### src/rtl/multicycle_controller.sv
// Multi-cycle RV32I control FSM driving datapath muxes, write enables and ALU op.
// Optional CTRL_ILLEGAL_TRAP_EN adds an illegal output and a sticky TRAP state.
module multicycle_controller (
    input  logic       clk,
    input  logic       reset,
    input  logic [6:0] op,
    input  logic [2:0] funct3,
    input  logic       funct7b5,
    input  logic       zero,
    output logic       pcwrite,
    output logic       adrsrc,
    output logic       memwrite,
    output logic       irwrite,
    output logic       regwrite,
    output logic [1:0] resultsrc,
    output logic [1:0] alusrca,
    output logic [1:0] alusrcb,
    output logic [1:0] immsrc,
`ifdef CTRL_ILLEGAL_TRAP_EN
    output logic       illegal,
`endif
    output logic [2:0] alucontrol
);

    localparam logic [3:0] FETCH    = 4'd0;
    localparam logic [3:0] DECODE   = 4'd1;
    localparam logic [3:0] MEMADR   = 4'd2;
    localparam logic [3:0] MEMREAD  = 4'd3;
    localparam logic [3:0] MEMWB    = 4'd4;
    localparam logic [3:0] MEMWRITE = 4'd5;
    localparam logic [3:0] EXECUTER = 4'd6;
    localparam logic [3:0] EXECUTEI = 4'd7;
    localparam logic [3:0] ALUWB    = 4'd8;
    localparam logic [3:0] JAL      = 4'd9;
    localparam logic [3:0] BEQ      = 4'd10;
    localparam logic [3:0] TRAP     = 4'd11;

    localparam logic [6:0] OP_LW  = 7'b0000011;
    localparam logic [6:0] OP_SW  = 7'b0100011;
    localparam logic [6:0] OP_R   = 7'b0110011;
    localparam logic [6:0] OP_I   = 7'b0010011;
    localparam logic [6:0] OP_JAL = 7'b1101111;
    localparam logic [6:0] OP_BEQ = 7'b1100011;

    logic [3:0] state;
    logic [3:0] state_next;
    logic [1:0] aluop;
    logic       pcupdate;
    logic       branch;
    logic       irwrite_raw;
    logic       memwrite_raw;
    logic       regwrite_raw;
    logic       funct3_ok;

    assign funct3_ok = (funct3 == 3'b000) || (funct3 == 3'b110) ||
                       (funct3 == 3'b111);

    always_ff @(posedge clk) begin
        if (reset) state <= FETCH;
        else       state <= state_next;
    end

    always_comb begin
        state_next = FETCH;
        case (state)
            FETCH:   state_next = DECODE;
            DECODE: begin
                case (op)
                    OP_LW, OP_SW: state_next = MEMADR;
                    OP_R:         state_next = EXECUTER;
                    OP_I:         state_next = EXECUTEI;
                    OP_JAL:       state_next = JAL;
                    OP_BEQ:       state_next = BEQ;
`ifdef CTRL_ILLEGAL_TRAP_EN
                    default:      state_next = TRAP;
`else
                    default:      state_next = FETCH;
`endif
                endcase
            end
            MEMADR:  state_next = (op == OP_LW) ? MEMREAD : MEMWRITE;
            MEMREAD: state_next = MEMWB;
            EXECUTER, EXECUTEI: begin
`ifdef CTRL_ILLEGAL_TRAP_EN
                state_next = funct3_ok ? ALUWB : TRAP;
`else
                state_next = ALUWB;
`endif
            end
            JAL:     state_next = ALUWB;
`ifdef CTRL_ILLEGAL_TRAP_EN
            TRAP:    state_next = TRAP;
`endif
            default: state_next = FETCH;
        endcase
    end

    always_comb begin
        adrsrc       = 1'b0;
        irwrite_raw  = 1'b0;
        memwrite_raw = 1'b0;
        regwrite_raw = 1'b0;
        resultsrc    = 2'b00;
        alusrca      = 2'b00;
        alusrcb      = 2'b00;
        aluop        = 2'b00;
        pcupdate     = 1'b0;
        branch       = 1'b0;
        case (state)
            FETCH: begin
                irwrite_raw = 1'b1;
                alusrcb     = 2'b10;
                resultsrc   = 2'b10;
                pcupdate    = 1'b1;
            end
            DECODE: begin
                alusrca = 2'b01;
                alusrcb = 2'b01;
            end
            MEMADR: begin
                alusrca = 2'b10;
                alusrcb = 2'b01;
            end
            MEMREAD:  adrsrc = 1'b1;
            MEMWB: begin
                resultsrc    = 2'b01;
                regwrite_raw = 1'b1;
            end
            MEMWRITE: begin
                adrsrc       = 1'b1;
                memwrite_raw = 1'b1;
            end
            EXECUTER: begin
                alusrca = 2'b10;
                aluop   = 2'b10;
            end
            EXECUTEI: begin
                alusrca = 2'b10;
                alusrcb = 2'b01;
                aluop   = 2'b10;
            end
            ALUWB:    regwrite_raw = 1'b1;
            JAL: begin
                alusrca  = 2'b01;
                alusrcb  = 2'b10;
                pcupdate = 1'b1;
            end
            BEQ: begin
                alusrca = 2'b10;
                aluop   = 2'b01;
                branch  = 1'b1;
            end
            default: ;
        endcase
    end

    // Write strobes are squashed while reset is held, whatever the state.
    assign pcwrite  = ~reset & (pcupdate | (branch & zero));
    assign irwrite  = ~reset & irwrite_raw;
    assign memwrite = ~reset & memwrite_raw;
    assign regwrite = ~reset & regwrite_raw;

`ifdef CTRL_ILLEGAL_TRAP_EN
    assign illegal = (state == TRAP);
`endif

    always_comb begin
        case (op)
            OP_SW:   immsrc = 2'b01;
            OP_BEQ:  immsrc = 2'b10;
            OP_JAL:  immsrc = 2'b11;
            default: immsrc = 2'b00;
        endcase
    end

    always_comb begin
        alucontrol = 3'b000;
        case (aluop)
            2'b01: alucontrol = 3'b001;
            2'b10: begin
                case (funct3)
                    3'b000:  alucontrol = (funct7b5 & op[5]) ? 3'b001 : 3'b000;
                    3'b110:  alucontrol = 3'b011;
                    3'b111:  alucontrol = 3'b010;
                    default: alucontrol = 3'b000;
                endcase
            end
            default: alucontrol = 3'b000;
        endcase
    end

endmodule

### config.mk
export PLATFORM = ihp-sg13g2
export DESIGN_NAME = multicycle_controller
export DESIGN_NICKNAME = d
export VERILOG_FILES = /design/src/rtl/multicycle_controller.sv
export SDC_FILE = /design/constraint.sdc
export NUM_CORES = 1
export LEC_CHECK = 0
export ABC_CLOCK_PERIOD_IN_PS = 1300
export BUFFER_PORTS_ARGS = -buffer_cell sg13g2_buf_2
export CORE_AREA = 25 25 88 91
export DETAILED_ROUTE_END_ITERATION = 6
export DIE_AREA = 0 0 113 116
export GPL_ROUTABILITY_DRIVEN = 0
export SYNTH_ARGS = -nofsm -noshare
export SYNTH_HDL_FRONTEND = slang
export SYNTH_SLANG_ARGS = --single-unit
### constraint.sdc
create_clock -name clk -period 1.3 [get_ports clk]
set_input_delay 0.065 -clock clk [delete_from_list [all_inputs] [get_ports clk]]
set_output_delay 0.065 -clock clk [all_outputs]
set_load 0.05 [all_outputs]
Word level (Yosys, flattened, before mapping) --
Index checks and enable logic that the tools add are counted.
Storage, ports and cells: bits of input ports 14, flip-flop bits (word level) 4, word-level logic and storage cells 57, output and inout port bits 16
Cells by class: bitwise gates (word level) 8, eq/ne operators 20, reduce and logical (&&, ||, !) cells 11, mux-type cells 17
Operators with widths (count):
- $pmux 4 s5 | 2
- $pmux 2 s2 | 5
- $eq 4x3->1 const B | 4
- $eq 7x6->1 const B | 2
- $eq 7x7->1 const B | 2
- $eq 4x4->1 const B | 3
- $pmux 2 s3 | 2
- $reduce_or 2->1 | 6
- $eq 4x2->1 const B | 2
- $eq 7x2->1 const B | 1
- $eq 7x5->1 const B | 1
- $mux 1 | 7
- $and 1x1->1 | 6
- $eq 3x3->1 const B | 2
- $reduce_or 3->1 | 2
- $eq 4x1->1 const B | 1
- $logic_not 4->1 | 1
- $reduce_or 4->1 | 1
- $logic_not 3->1 | 1
- $mux 3 | 1
- $eq 2x1->1 const B | 1
- $eq 2x2->1 const B | 1
- $not 1->1 | 1
- $or 1x1->1 | 1

Depth between registers and ports, before layout --
Gate-level depths: netlist of the first run.
word-level depth 5, mapped depth 5, depth with buffers taken out 4

Worst setup path before layout of the first run --
Ideal clock, no wire load.
path type register to output, start register state[1], end output pcwrite, arrival time 1013 ps, required time 1235 ps, stages on the path, launching flop included 5, slack 222 ps, path buffers 0, path through dfrbpq_1 nor2b_1 nand3_1 nor2b_1 nor3_1
On the way: word-level cells in the longest chain between the ends 5, elaborated cells on any way between the ends 9
RTL lines:
- start, declared | RTL line 45 | logic [3:0] state;
- start signal, assigned | RTL line 60 | else state <= state_next;
- $eq 4x4->1 / $logic_not 4->1 (equally long branches) | RTL line 109 | case (state)
- $reduce_or 2->1 (no line) / $mux 1 (equally long branches)
- $mux 1 / $and 1x1->1 (equally long branches) | RTL line 109, 158
- $or 1x1->1 (*) | RTL line 158 | assign pcwrite = ~reset & (pcupdate | (branch & zero));
- $and 1x1->1 (*) | RTL line 158
- end, declared | RTL line 10 | output logic pcwrite,
Mark *: on every way between the ends. The rest lies on a longest branch, timed or not.

Worst setup path in the final report of the first run --
start register state[0], end output pcwrite
The elaborated chain is that of the path after synthesis.

==> impl_results.md, run 1 <==
* Status: finished, final reports clean
* Fraction of layout cells with a size suffix above 1 at 30.0%
* TNS Setup at 0 ns
* Max_slew headroom at 93.5%
* Routed Antenna Nets at 0
* Chip Width at 113 µm
* Crit Path Class: flop to primary output
* Final Hold Fails at 0
* Vias per Instance at 5.58
* Postcts setup bufs at 0
* Area added between synthesis and finish at 26.6%
* Top Layer Used: Metal4
* Avg WL per Cell at 23.6 µm
* DRT Pass-1 Iters at 4
* Pins over their fanout limit at 0
* Pwr/cell area at 302 mW/mm²
* CTS root buf: buf_2
* Critical path origin: state[0]$_SDFF_PP0_
* Pins Over Slew Limit at 0
* Nets at 126
* Core Footprint at 0.00401 mm²
* Worst clock skew at 0.00352 ns
* Yosys reg bits at 4
* Main area contributors after synthesis: dfrbpq_1, buf_8, nor2_1
* Detailed-route wire length at 2590 µm
* Peak supply drop at 1.93 mV
* Port-buffer cells at 28
* CP peak stage delay at 0.23 ns
* Final setup vio count at 0
* TritonCTS clock tree: built
* Leakage at 0.178 µW
* Hold buffer count at CTS at 0
* Worst Path Buf+Inv at 2
* Cell taking the most area after synthesis: dfrbpq_1
* Slowest-stage cell, CP: dfrbpq_1
* Worst flop-to-flop path endpoint: state[3]$_SDFF_PP0_
* Remaining global-route overflow at 0
* Largest registers: state: 4 flops
* Most common cell after layout, fill and taps aside: buf_2
* Starting DRT DRC Count at 80
* CP Launch Type: flop
* Reg2reg setup slack at 0.42 ns
* N_taps at 0
* CP Depth at 6
* Fin util at 29.0%
* Via Count at 614
* Final worst path period need at 1.13 ns
* DPL Wire Length at 2270 µm
* Worst skew pair latency at 0.14 ns
* Die area at 0.0131 mm²
* DR WL Metal3 at 1280 µm
* CP Data Required Time at 1.24 ns
* Clock transition at the registers of the reported paths at 0.03 ns
* Crit path to: pcwrite
* RSZ-0062 raised after global routing: false
* Ant. Diodes at 0
* Tcrit/Tclk final at 86.8%
* Delay-heaviest family, CP: simple AND/OR/NAND/NOR gates
* Post-synthesis sequential area ratio at 21.3%
* Hold crit path type: input pin to flop
* Total clock sinks at 4
* Synth unique cells at 27
* Commonest cells after routing, fill and taps aside: buf_2, nor2_1, nor3_1
* CTS Buf Count at 3
* Least-Margin Pin Slew at 0.164 ns
* Crit-path cells: buf_1 > nor2b_1 > nor3_1 > nor2b_1 > nor3_1 > buf_2
* Fmax at 886 MHz
* Initial core utilization at 22.9%
* Die height at 116 µm
* DRT Metal2 WL at 1220 µm
* Gate Count Post-Synth at 77
* Kind of end point of the critical path: primary output
* DRC Markers at 0
* Initial antenna violation count at 0
* Largest Register: state
* GRT Overall Usage at 2.79%
* Mean Syn Cell Area at 11.9 µm²
* Crit path max fanout at 8
* Post-CTS Resized at 0
* Post-Syn Area at 920 µm²
* Most used DFF post-synth: dfrbpq_1
* FF-to-FF path depth at 5
* Rows at 17
* Fill count at 300
* Worst Path Arrival at 1.06 ns
* Share of the synthesized area in the top cell type at 21.3%
* Metal4 wire length at 92 µm
* Reg-to-reg startpoint: state[0]$_SDFF_PP0_
* Max Cap Viol at 0
* Ys Warns at 1
* Max Root-Sink Buffers at 2
* Pin count of the biggest net entering global routing at 9
* H-tree lvl count at 1
* Max reg flops at 4
* First-pass GRT wire length at 3910 µm
* Hold Crit Depth at 2
* Number of global-route vias before repair at 574
* # IOs at 30
* Final setup margin at 0.172 ns
* Setup WS pre-CTS at 0.334 ns
metrics by stage:
stage / hold slack (ns) / total power [µW] / cells / instance area (µm²)
finish: 0.0824 / 352 / 110 / 1160
global route: 0.0825 / 370 / 110 / 1160
CTS: 0.0806 / 354 / 110 / 1160
detailed placement: 0.228 / 277 / 107 / 1140
global placement: 0.221 / 276 / 107 / 1140
floorplan: 0.118 / 243 / 80 / 942
metal layers:
metal | track usage (%) | vias to the layer above
Metal1 | - | 327
Metal2 | 7.38 | 277
Metal3 | 4.12 | 10
Metal4 | 0 | 0
Metal5 | 0 | -
synthesized netlist by cell type (2+ instances only):
| cell type | instances |
|---|---|
| dfrbpq_1 | 4 |
| nand2_1 | 5 |
| nor2_1 | 9 |
| nand3_1 | 3 |
| nor2b_1 | 5 |
| nor3_1 | 7 |
| xor2_1 | 2 |
| and2_1 | 4 |
| buf_8 | 3 |
| a21oi_1 | 4 |
| inv_1 | 3 |
| nand4_1 | 3 |
| nor4_1 | 3 |
| nand2b_1 | 4 |
| o21ai_1 | 5 |
| a22oi_1 | 2 |
power breakdown:
part	switching [µW]	internal, µW	total, µW
combinational	68.0	35.3	103
sequential	2.57	170	172
clock	31.1	45.0	76.3
total	102	250	352
final cells by class:
| type | count | area (µm²) | area share (%) |
|---|---|---|---|
| clock buffers | 3 | 27.2 | 2.34 |
| inverters | 3 | 16.3 | 1.40 |
| multi-input cells | 63 | 606 | 52.0 |
| flip-flops and latches | 4 | 196 | 16.8 |
| tie cells | 5 | 36.3 | 3.12 |
| repair buffers | 32 | 283 | 24.3 |
worst min path at each step:
stage / startpoint / to
floorplan: reset / state[3]$_SDFF_PP0_
global placement: reset / state[3]$_SDFF_PP0_
detailed placement: reset / state[3]$_SDFF_PP0_
CTS: reset / state[3]$_SDFF_PP0_
global route: reset / state[3]$_SDFF_PP0_
finish: reset / state[3]$_SDFF_PP0_
logic make-up after synthesis:
family | share of synthesized area (%)
and+or+nand+nor | 48.5
AOI/OAI and AO/OA | 12.6
buffers and inverters | 11.2
DFF | 21.3
xor gates and xnor gates | 4.73
other | 1.58
No activity file was read; power rests on OpenSTA's default activity.
==> run 2, diff against run 1 <==
- ABC_AREA: not set -> 1
- CORE_AREA: 25 25 88 91 -> not set
- CORE_MARGIN: not set -> 25
- CORE_UTILIZATION: not set -> 25
- DIE_AREA: 0 0 113 116 -> not set
==> run 2 against run 1 <==
  * Sequential share of layout area is 1.3 points lower
  * Final cell count is 15% higher
  * Non-clock buffer count shrank 4
  * Combinational power decreased by 5%
  * Global-route usage up 0.093 points
  * Die area fell by 4.2%
  * Register-to-register slack improved by 0.04 ns
  * Via count is 0.98% lower
  * Worst hold slack better by 0.095 ns
  * Clock power down 2%
  * Design area is 8.1% higher
  * Synthesized cell count up 22%
==> impl_results.md, run 2 <==
* First-pass GRT wire length at 4020 µm (+2.8%)
* TNS Setup at 0 ns (unchanged)
* Post-CTS Resized at 0 (unchanged)
* # IOs at 30 (unchanged)
* Postcts setup bufs at 0 (unchanged)
* Cell taking the most area after synthesis: dfrbpq_1
* Fraction of layout cells with a size suffix above 1 at 42.5% (+13 points)
* Post-synthesis sequential area ratio at 20.3% (-0.96 points)
* Peak supply drop at 2.54 mV (+32%)
* Max Root-Sink Buffers at 2 (unchanged)
* CTS root buf: buf_2
* Starting DRT DRC Count at 21 (-74%)
* Hold Slack at 0.177 ns (+0.0947 ns)
* Detailed-route wire length at 2500 µm (-3.8%)
* Worst Path Arrival at 0.95 ns (-0.11 ns)
* Total clock sinks at 4 (unchanged)
* GRT Overall Usage at 2.89% (+0.093 points)
* Synth unique cells at 21 (-22%)
* TritonCTS clock tree: built
* Total power at 344 µW (-2.1%)
* Pins over their fanout limit at 0 (unchanged)
* Chip Width at 112 µm (-0.81%)
* Initial core utilization at 25.9% (+3.0 points)
* Crit Path Class: flop to primary output
* Yosys reg bits at 4 (unchanged)
* Max reg flops at 4 (unchanged)
* Metal4 wire length at 7 µm (-92%)
* DRT Metal2 WL at 1400 µm (+15%)
* DR WL Metal3 at 1090 µm (-15%)
* Remaining global-route overflow at 0 (unchanged)
* Mux contribution to synthesized area at 0% (unchanged)
* Vias per Instance at 4.79 (-14%)
* Commonest cells after routing, fill and taps aside: buf_2, nor2_1, nand2_1
* Avg WL per Cell at 19.6 µm (-17%)
* Fmax at 982 MHz (+11%)
* Pwr/cell area at 274 mW/mm² (-9.4%)
* Max_slew headroom at 94.5% (+1.1 points)
* Crit-path cells: inv_4 > nor2_1 > nand2_1 > o21ai_1 > a21oi_1 > nor2_1 > buf_2
* Xor/xnor share of the synthesized area at 0% (-4.7 points)
* Worst Path Buf+Inv at 2 (unchanged)
* Share of the synthesized area in the top cell type at 20.3% (-0.96 points)
* Nets at 143 (+13%)
* Area added between synthesis and finish at 30.7%
* Routed Antenna Nets at 0 (unchanged)
* CTS Buf Count at 3 (unchanged)
* Commonest cells in the netlist: nor2_1, nand2_1, inv_1
* Hold crit path type: input pin to flop
* Tcrit/Tclk final at 78.3% (-8.5 points)
* Status: finished, final reports clean
* DRT Pass-1 Iters at 4 (unchanged)
* Fill count at 273 (-9.0%)
* Max Cap Viol at 0 (unchanged)
* Most used DFF post-synth: dfrbpq_1
* Crit path max fanout at 4 (-4)
* DRC Markers at 0 (unchanged)
* Die height at 112 µm (-3.4%)
* Leakage at 0.155 µW (-13%)
* Worst clock skew at 0.000136 ns (-0.00339 ns)
* Ant. Diodes at 0 (unchanged)
* Simple-Gate Fraction of Synth Area at 55.0% (+6.5 points)
* Pins Over Slew Limit at 0 (unchanged)
* RSZ-0062 raised after global routing: false
* Core Footprint at 0.00372 mm² (-7.3%)
* Most common cell after layout, fill and taps aside: buf_2
* Worst skew pair latency at 0.13 ns (about the same)
* Largest family of logic cells by synthesized area: simple AND/OR/NAND/NOR gates
* Final setup vio count at 0 (unchanged)
* Initial antenna violation count at 0 (unchanged)
* DPL Wire Length at 2240 µm (-1.6%)
* Via Count at 608 (-0.98%)
* Final worst path period need at 1.02 ns (-0.110 ns)
* Delay-heaviest family, CP: flip-flops
* Slowest-stage cell, CP: dfrbpq_1
* Main area contributors after synthesis: dfrbpq_1, nor2_1, nand2_1
* Port-buffer cells at 28 (unchanged)
* Compound-Gate Fraction of Synth Area at 10.4% (-2.3 points)
* CP peak stage delay at 0.25 ns (+0.02 ns)
* CP Data Required Time at 1.24 ns (about the same)
* Largest Register: state
* Hold buffer count at CTS at 0 (unchanged)
* Die area at 0.0126 mm² (-4.2%)
* Rows at 16 (-1)
* CP Launch Type: flop
* Gate Count Post-Synth at 94 (+22%)
* Least-Margin Pin Slew at 0.137 ns (-0.0268 ns)
* Pin count of the biggest net entering global routing at 7 (-2)
* Largest registers: state: 4 flops
* N_taps at 0 (unchanged)
* H-tree lvl count at 1 (unchanged)
* Number of global-route vias before repair at 693 (+21%)
* Post-Syn Area at 963 µm² (+4.7%)
* Clock transition at the registers of the reported paths at 0.03 ns (about the same)
* Mean Syn Cell Area at 10.2 µm² (-14%)
* Final Hold Fails at 0 (unchanged)
* Ys Warns at 1 (unchanged)
* Kind of end point of the critical path: primary output
* Count leader, synth: nor2_1
* Most frequent cell on the critical path: nor2_1
[run 2: cell types whose count changed in the layout (fill, tap and decap cells not counted), sizes merged, moves of 3 or more]
| cell | change |
|---|---|
| nand3 | +4 |
| nand2 | +13 |
| buf | -4 |
| nor4 | -4 |
| nor2 | +11 |
| inv | +14 |
| nor3 | -3 |
| nand2b | -3 |
| and2 | -3 |
[run 2: area by class of cell]
class	instances	area, µm²	share of cell area (%)
inverter	17	116	9.22
timing repair buffer	28	254	20.2
sequential	4	196	15.6
tie	5	36.3	2.88
multi-input combinational	70	630	50.0
clock buffer	3	27.2	2.16
[run 2: report_power, final]
| part | switching, µW | internal, µW |
|---|---|---|
| registers | 3.03 | 169 |
| logic | 64.1 | 33.3 |
| clock network | 29.5 | 44.9 |
[run 2: kinds of logic (layout without fill, tap and decap cells)]
family / Yosys count / count (layout)
and+or+nand+nor: 59 / 59
buffers and inverters: 18 / 48
AOI/OAI and AO/OA: 11 / 11
DFF: 4 / 4
other: 2 / 5
[run 2: final timing paths]
kind | start | end | slack (ns) | cells past startpoint
max | state[0]$_SDFF_PP0_ | pcwrite | 0.28 | 7
min | reset | state[2]$_SDFF_PP0_ | 0.18 | 3
max reg2reg | state[2]$_SDFF_PP0_ | state[2]$_SDFF_PP0_ | 0.46 | 7
min reg2reg | state[0]$_SDFF_PP0_ | state[0]$_SDFF_PP0_ | 0.46 | 3
[run 2: layer usage]
| metal | vias up | global-route usage (%) | share of wire (%) |
|---|---|---|---|
| Metal5 | - | 0 | 0 |
| Metal4 | 0 | 0 | 0.28 |
| Metal3 | 2 | 4.49 | 44 |
| Metal2 | 252 | 7.40 | 56 |
| Metal1 | 354 | - | - |
[run 2: metrics by stage]
step,instance area (µm²),utilization (%),setup slack [ns],cells
after floorplan,985,-,0.00387,97
after global placement,1230,33.2,0.442,124
after detailed placement,1230,33.2,0.435,124
after CTS,1260,33.9,0.279,127
after global routing,1260,33.9,0.196,127
final,1260,33.9,0.282,127
[run 2: worst reg2reg max path: stages, from the launching register on]
cell and delay, ns:
dfrbpq_1 0.22, inv_4 0.04, nand2_2 0.11, nor2_2 0.13, nand3_1 0.09, nand2_1 0.06, nor2_2 0.03, nor2b_2 0.05
==> run 3, diff against run 2 <==
- ABC_AREA: 1 -> 0
- ABC_CLOCK_PERIOD_IN_PS: 1300 -> 1000
- CORE_AREA: not set -> 25 25 88 91
- CORE_MARGIN: 25 -> not set
- CORE_UTILIZATION: 25 -> not set
- DIE_AREA: not set -> 0 0 113 116
- clock period: 1.3 -> 1 ns (I/O delays scaled with it)
==> run 3 against run 2 <==
  * Routed wire length rose by 7.8%
  * Die area rose by 4.3%
  * Worst hold slack got worse by 0.077 ns
  * Global-route usage fell by 0.085 points
  * Clock power rose by 29%
  * Total power rose by 41%
  * Clock skew rose by 0.0012 ns
  * Sequential share of layout area fell by 0.92 points
  * Critical path type unchanged
  * Flip-flop and latch count did not move
  * Combinational power rose by 68%
  * Design area rose by 9.2%
  * Sequential power rose by 32%
==> impl_results.md, run 3 (synthesized netlist as in run 1, its figures left out) <==
* Initial antenna violation count at 0 (unchanged)
* Worst Hold Launch: reset
* Pins Over Slew Limit at 0 (unchanged)
* Rows at 17 (+1)
* Initial core utilization at 22.9% (-3.0 points)
* RSZ-0062 raised after global routing: true
* Worst Path Arrival at 0.89 ns (-0.06 ns)
* DRC Markers at 0 (unchanged)
* Max Cap Viol at 0 (unchanged)
* Remaining global-route overflow at 0 (unchanged)
* N_taps at 0 (unchanged)
* DPL Wire Length at 2260 µm (+1.2%)
* Peak supply drop at 1.49 mV (-41%)
* Routed Antenna Nets at 0 (unchanged)
* Starting DRT DRC Count at 31 (+48%)
* Ant. Diodes at 0 (unchanged)
* Chip Width at 113 µm (+0.82%)
* First-pass GRT wire length at 4040 µm (+0.55%)
* # IOs at 30 (unchanged)
* Core Footprint at 0.00401 mm² (+7.9%)
* Number of global-route vias before repair at 626 (-9.7%)
* Total clock sinks at 4 (unchanged)
* Die height at 116 µm (+3.5%)
* TNS Setup at 0 ns (unchanged)
* Final setup margin at 0.0600 ns (-0.222 ns)
* Total power at 486 µW (+41%)
* Via Count at 618 (+1.6%)
* Reg-to-reg startpoint: state[0]$_SDFF_PP0_
* Delay-heaviest family, CP: simple AND/OR/NAND/NOR gates
* Largest registers: state: 4 flops
* Pwr/cell area at 354 mW/mm² (+29%)
* Worst Path Buf+Inv at 2 (unchanged)
* CTS root buf: buf_2
* Max_slew headroom at 93.5% (-1.1 points)
* Die area at 0.0131 mm² (+4.3%)
* Avg WL per Cell at 22.8 µm (+16%)
* H-tree lvl count at 1 (unchanged)
* TritonCTS clock tree: built
* Tcrit/Tclk final at 94.0%
* Vias per Instance at 5.24 (+9.4%)
* Final Hold Fails at 0 (unchanged)
* GRT Overall Usage at 2.80% (-0.085 points)
* Max reg flops at 4 (unchanged)
* Crit path max fanout at 6 (+2)
* Crit-path cells: buf_8 > nor2b_1 > nor3_2 > nor2b_1 > nor3_2 > buf_8
* Area added between synthesis and finish at 49.5%
* Largest Register: state
* Pins over their fanout limit at 0 (unchanged)
* Status: finished, final reports clean
* Final worst path period need at 0.940 ns
* Hold buffer count at CTS at 0 (unchanged)
* Reg2reg setup slack at 0.22 ns (-0.24 ns)
* Pin count of the biggest net entering global routing at 9 (+2)
* Hold Crit Endpoint: state[3]$_SDFF_PP0_
* Kind of end point of the critical path: primary output
* Hold crit path type: input pin to flop
* Leakage at 0.170 µW (+9.6%)
* Most common cell after layout, fill and taps aside: buf_2
* Commonest cells after routing, fill and taps aside: buf_2, nor2_1, buf_1
* Clock transition at the registers of the reported paths at 0.03 ns (about the same)
* Hold Crit Depth at 2 (-1)
* Nets at 134 (-6.3%)
* Worst clock skew at 0.00137 ns (+0.00124 ns)
* CP Launch Type: flop
* Fraction of layout cells with a size suffix above 1 at 41.5% (-0.99 points)
* Fmax at 1060 MHz
* CP peak stage delay at 0.23 ns (-0.02 ns)
* Final setup vio count at 0 (unchanged)
* CTS Buf Count at 3 (unchanged)
* Slowest-stage cell, CP: dfrbpq_2
* Crit Path Class: flop to primary output
* Max Root-Sink Buffers at 2 (unchanged)
* Least-Margin Pin Slew at 0.164 ns (+0.0273 ns)
* Worst flop-to-flop path endpoint: state[2]$_SDFF_PP0_
* Setup WS pre-CTS at 0.105 ns (-0.330 ns)
* Worst skew pair latency at 0.13 ns (about the same)
* FF-to-FF path depth at 5 (-2)
* Port-buffer cells at 28 (unchanged)
* DRT Pass-1 Iters at 4 (unchanged)
* Detailed-route wire length at 2690 µm (+7.8%)
* CP Data Required Time at 0.95 ns (-0.29 ns)
## run 3: through the flow
step,cells,cell area [µm²],hold WS [ns],util (%)
CTS,115,1250,0.102,31.3
global placement,112,1210,0.238,30.2
global route,118,1380,0.126,34.3
floorplan,80,974,0.103,-
detailed placement,112,1210,0.244,30.2
finish,118,1380,0.0996,34.3
## run 3: timing repair
item,CTS,global route
gates resized for setup,4,15
setup buffers,0,3
endpoints found under the setup margin,4,7
## run 3: final cells by class
type,count,area [µm²]
inverters,3,16.3
clock buffers,3,27.2
repair buffers,40,434
fillers,287,2630
multi-input cells,63,660
flip-flops and latches,4,201
tie cells,5,36.3
## run 3: worst max-delay path by stage
stage,from,cells past startpoint,to,slack [ns]
6_report,state[0]$_SDFF_PP0_,6,pcwrite,0.06
5_1_grt,state[0]$_SDFF_PP0_,6,pcwrite,-0.04
3_3_place_gp,state[0]$_SDFF_PP0_,6,alusrcb[0],0.13
4_1_cts,state[0]$_SDFF_PP0_,6,pcwrite,0.009
2_1_floorplan,state[3]$_SDFF_PP0_,3,irwrite,0.02
3_5_place_dp,state[0]$_SDFF_PP0_,6,pcwrite,0.11
## run 3: layer usage
metal | track usage (%) | share of wire, % | wire length, µm
Metal2 | 6.72 | 54 | 1440
Metal5 | 0 | 0 | 0
Metal3 | 4.68 | 46 | 1250
Metal4 | 0 | 0.037 | 1
## run 3: worst reg2reg max path: stages, from the launching register on
cell and delay, ns:
dfrbpq_2 0.23, buf_8 0.10, nand4_1 0.09, nor4_1 0.14, a21oi_1 0.06, nor2_1 0.05
## run 3: where the power goes
part	internal, µW	switching [µW]
clock network	58.4	37.4
registers	222	4.74
logic	70.1	93.5
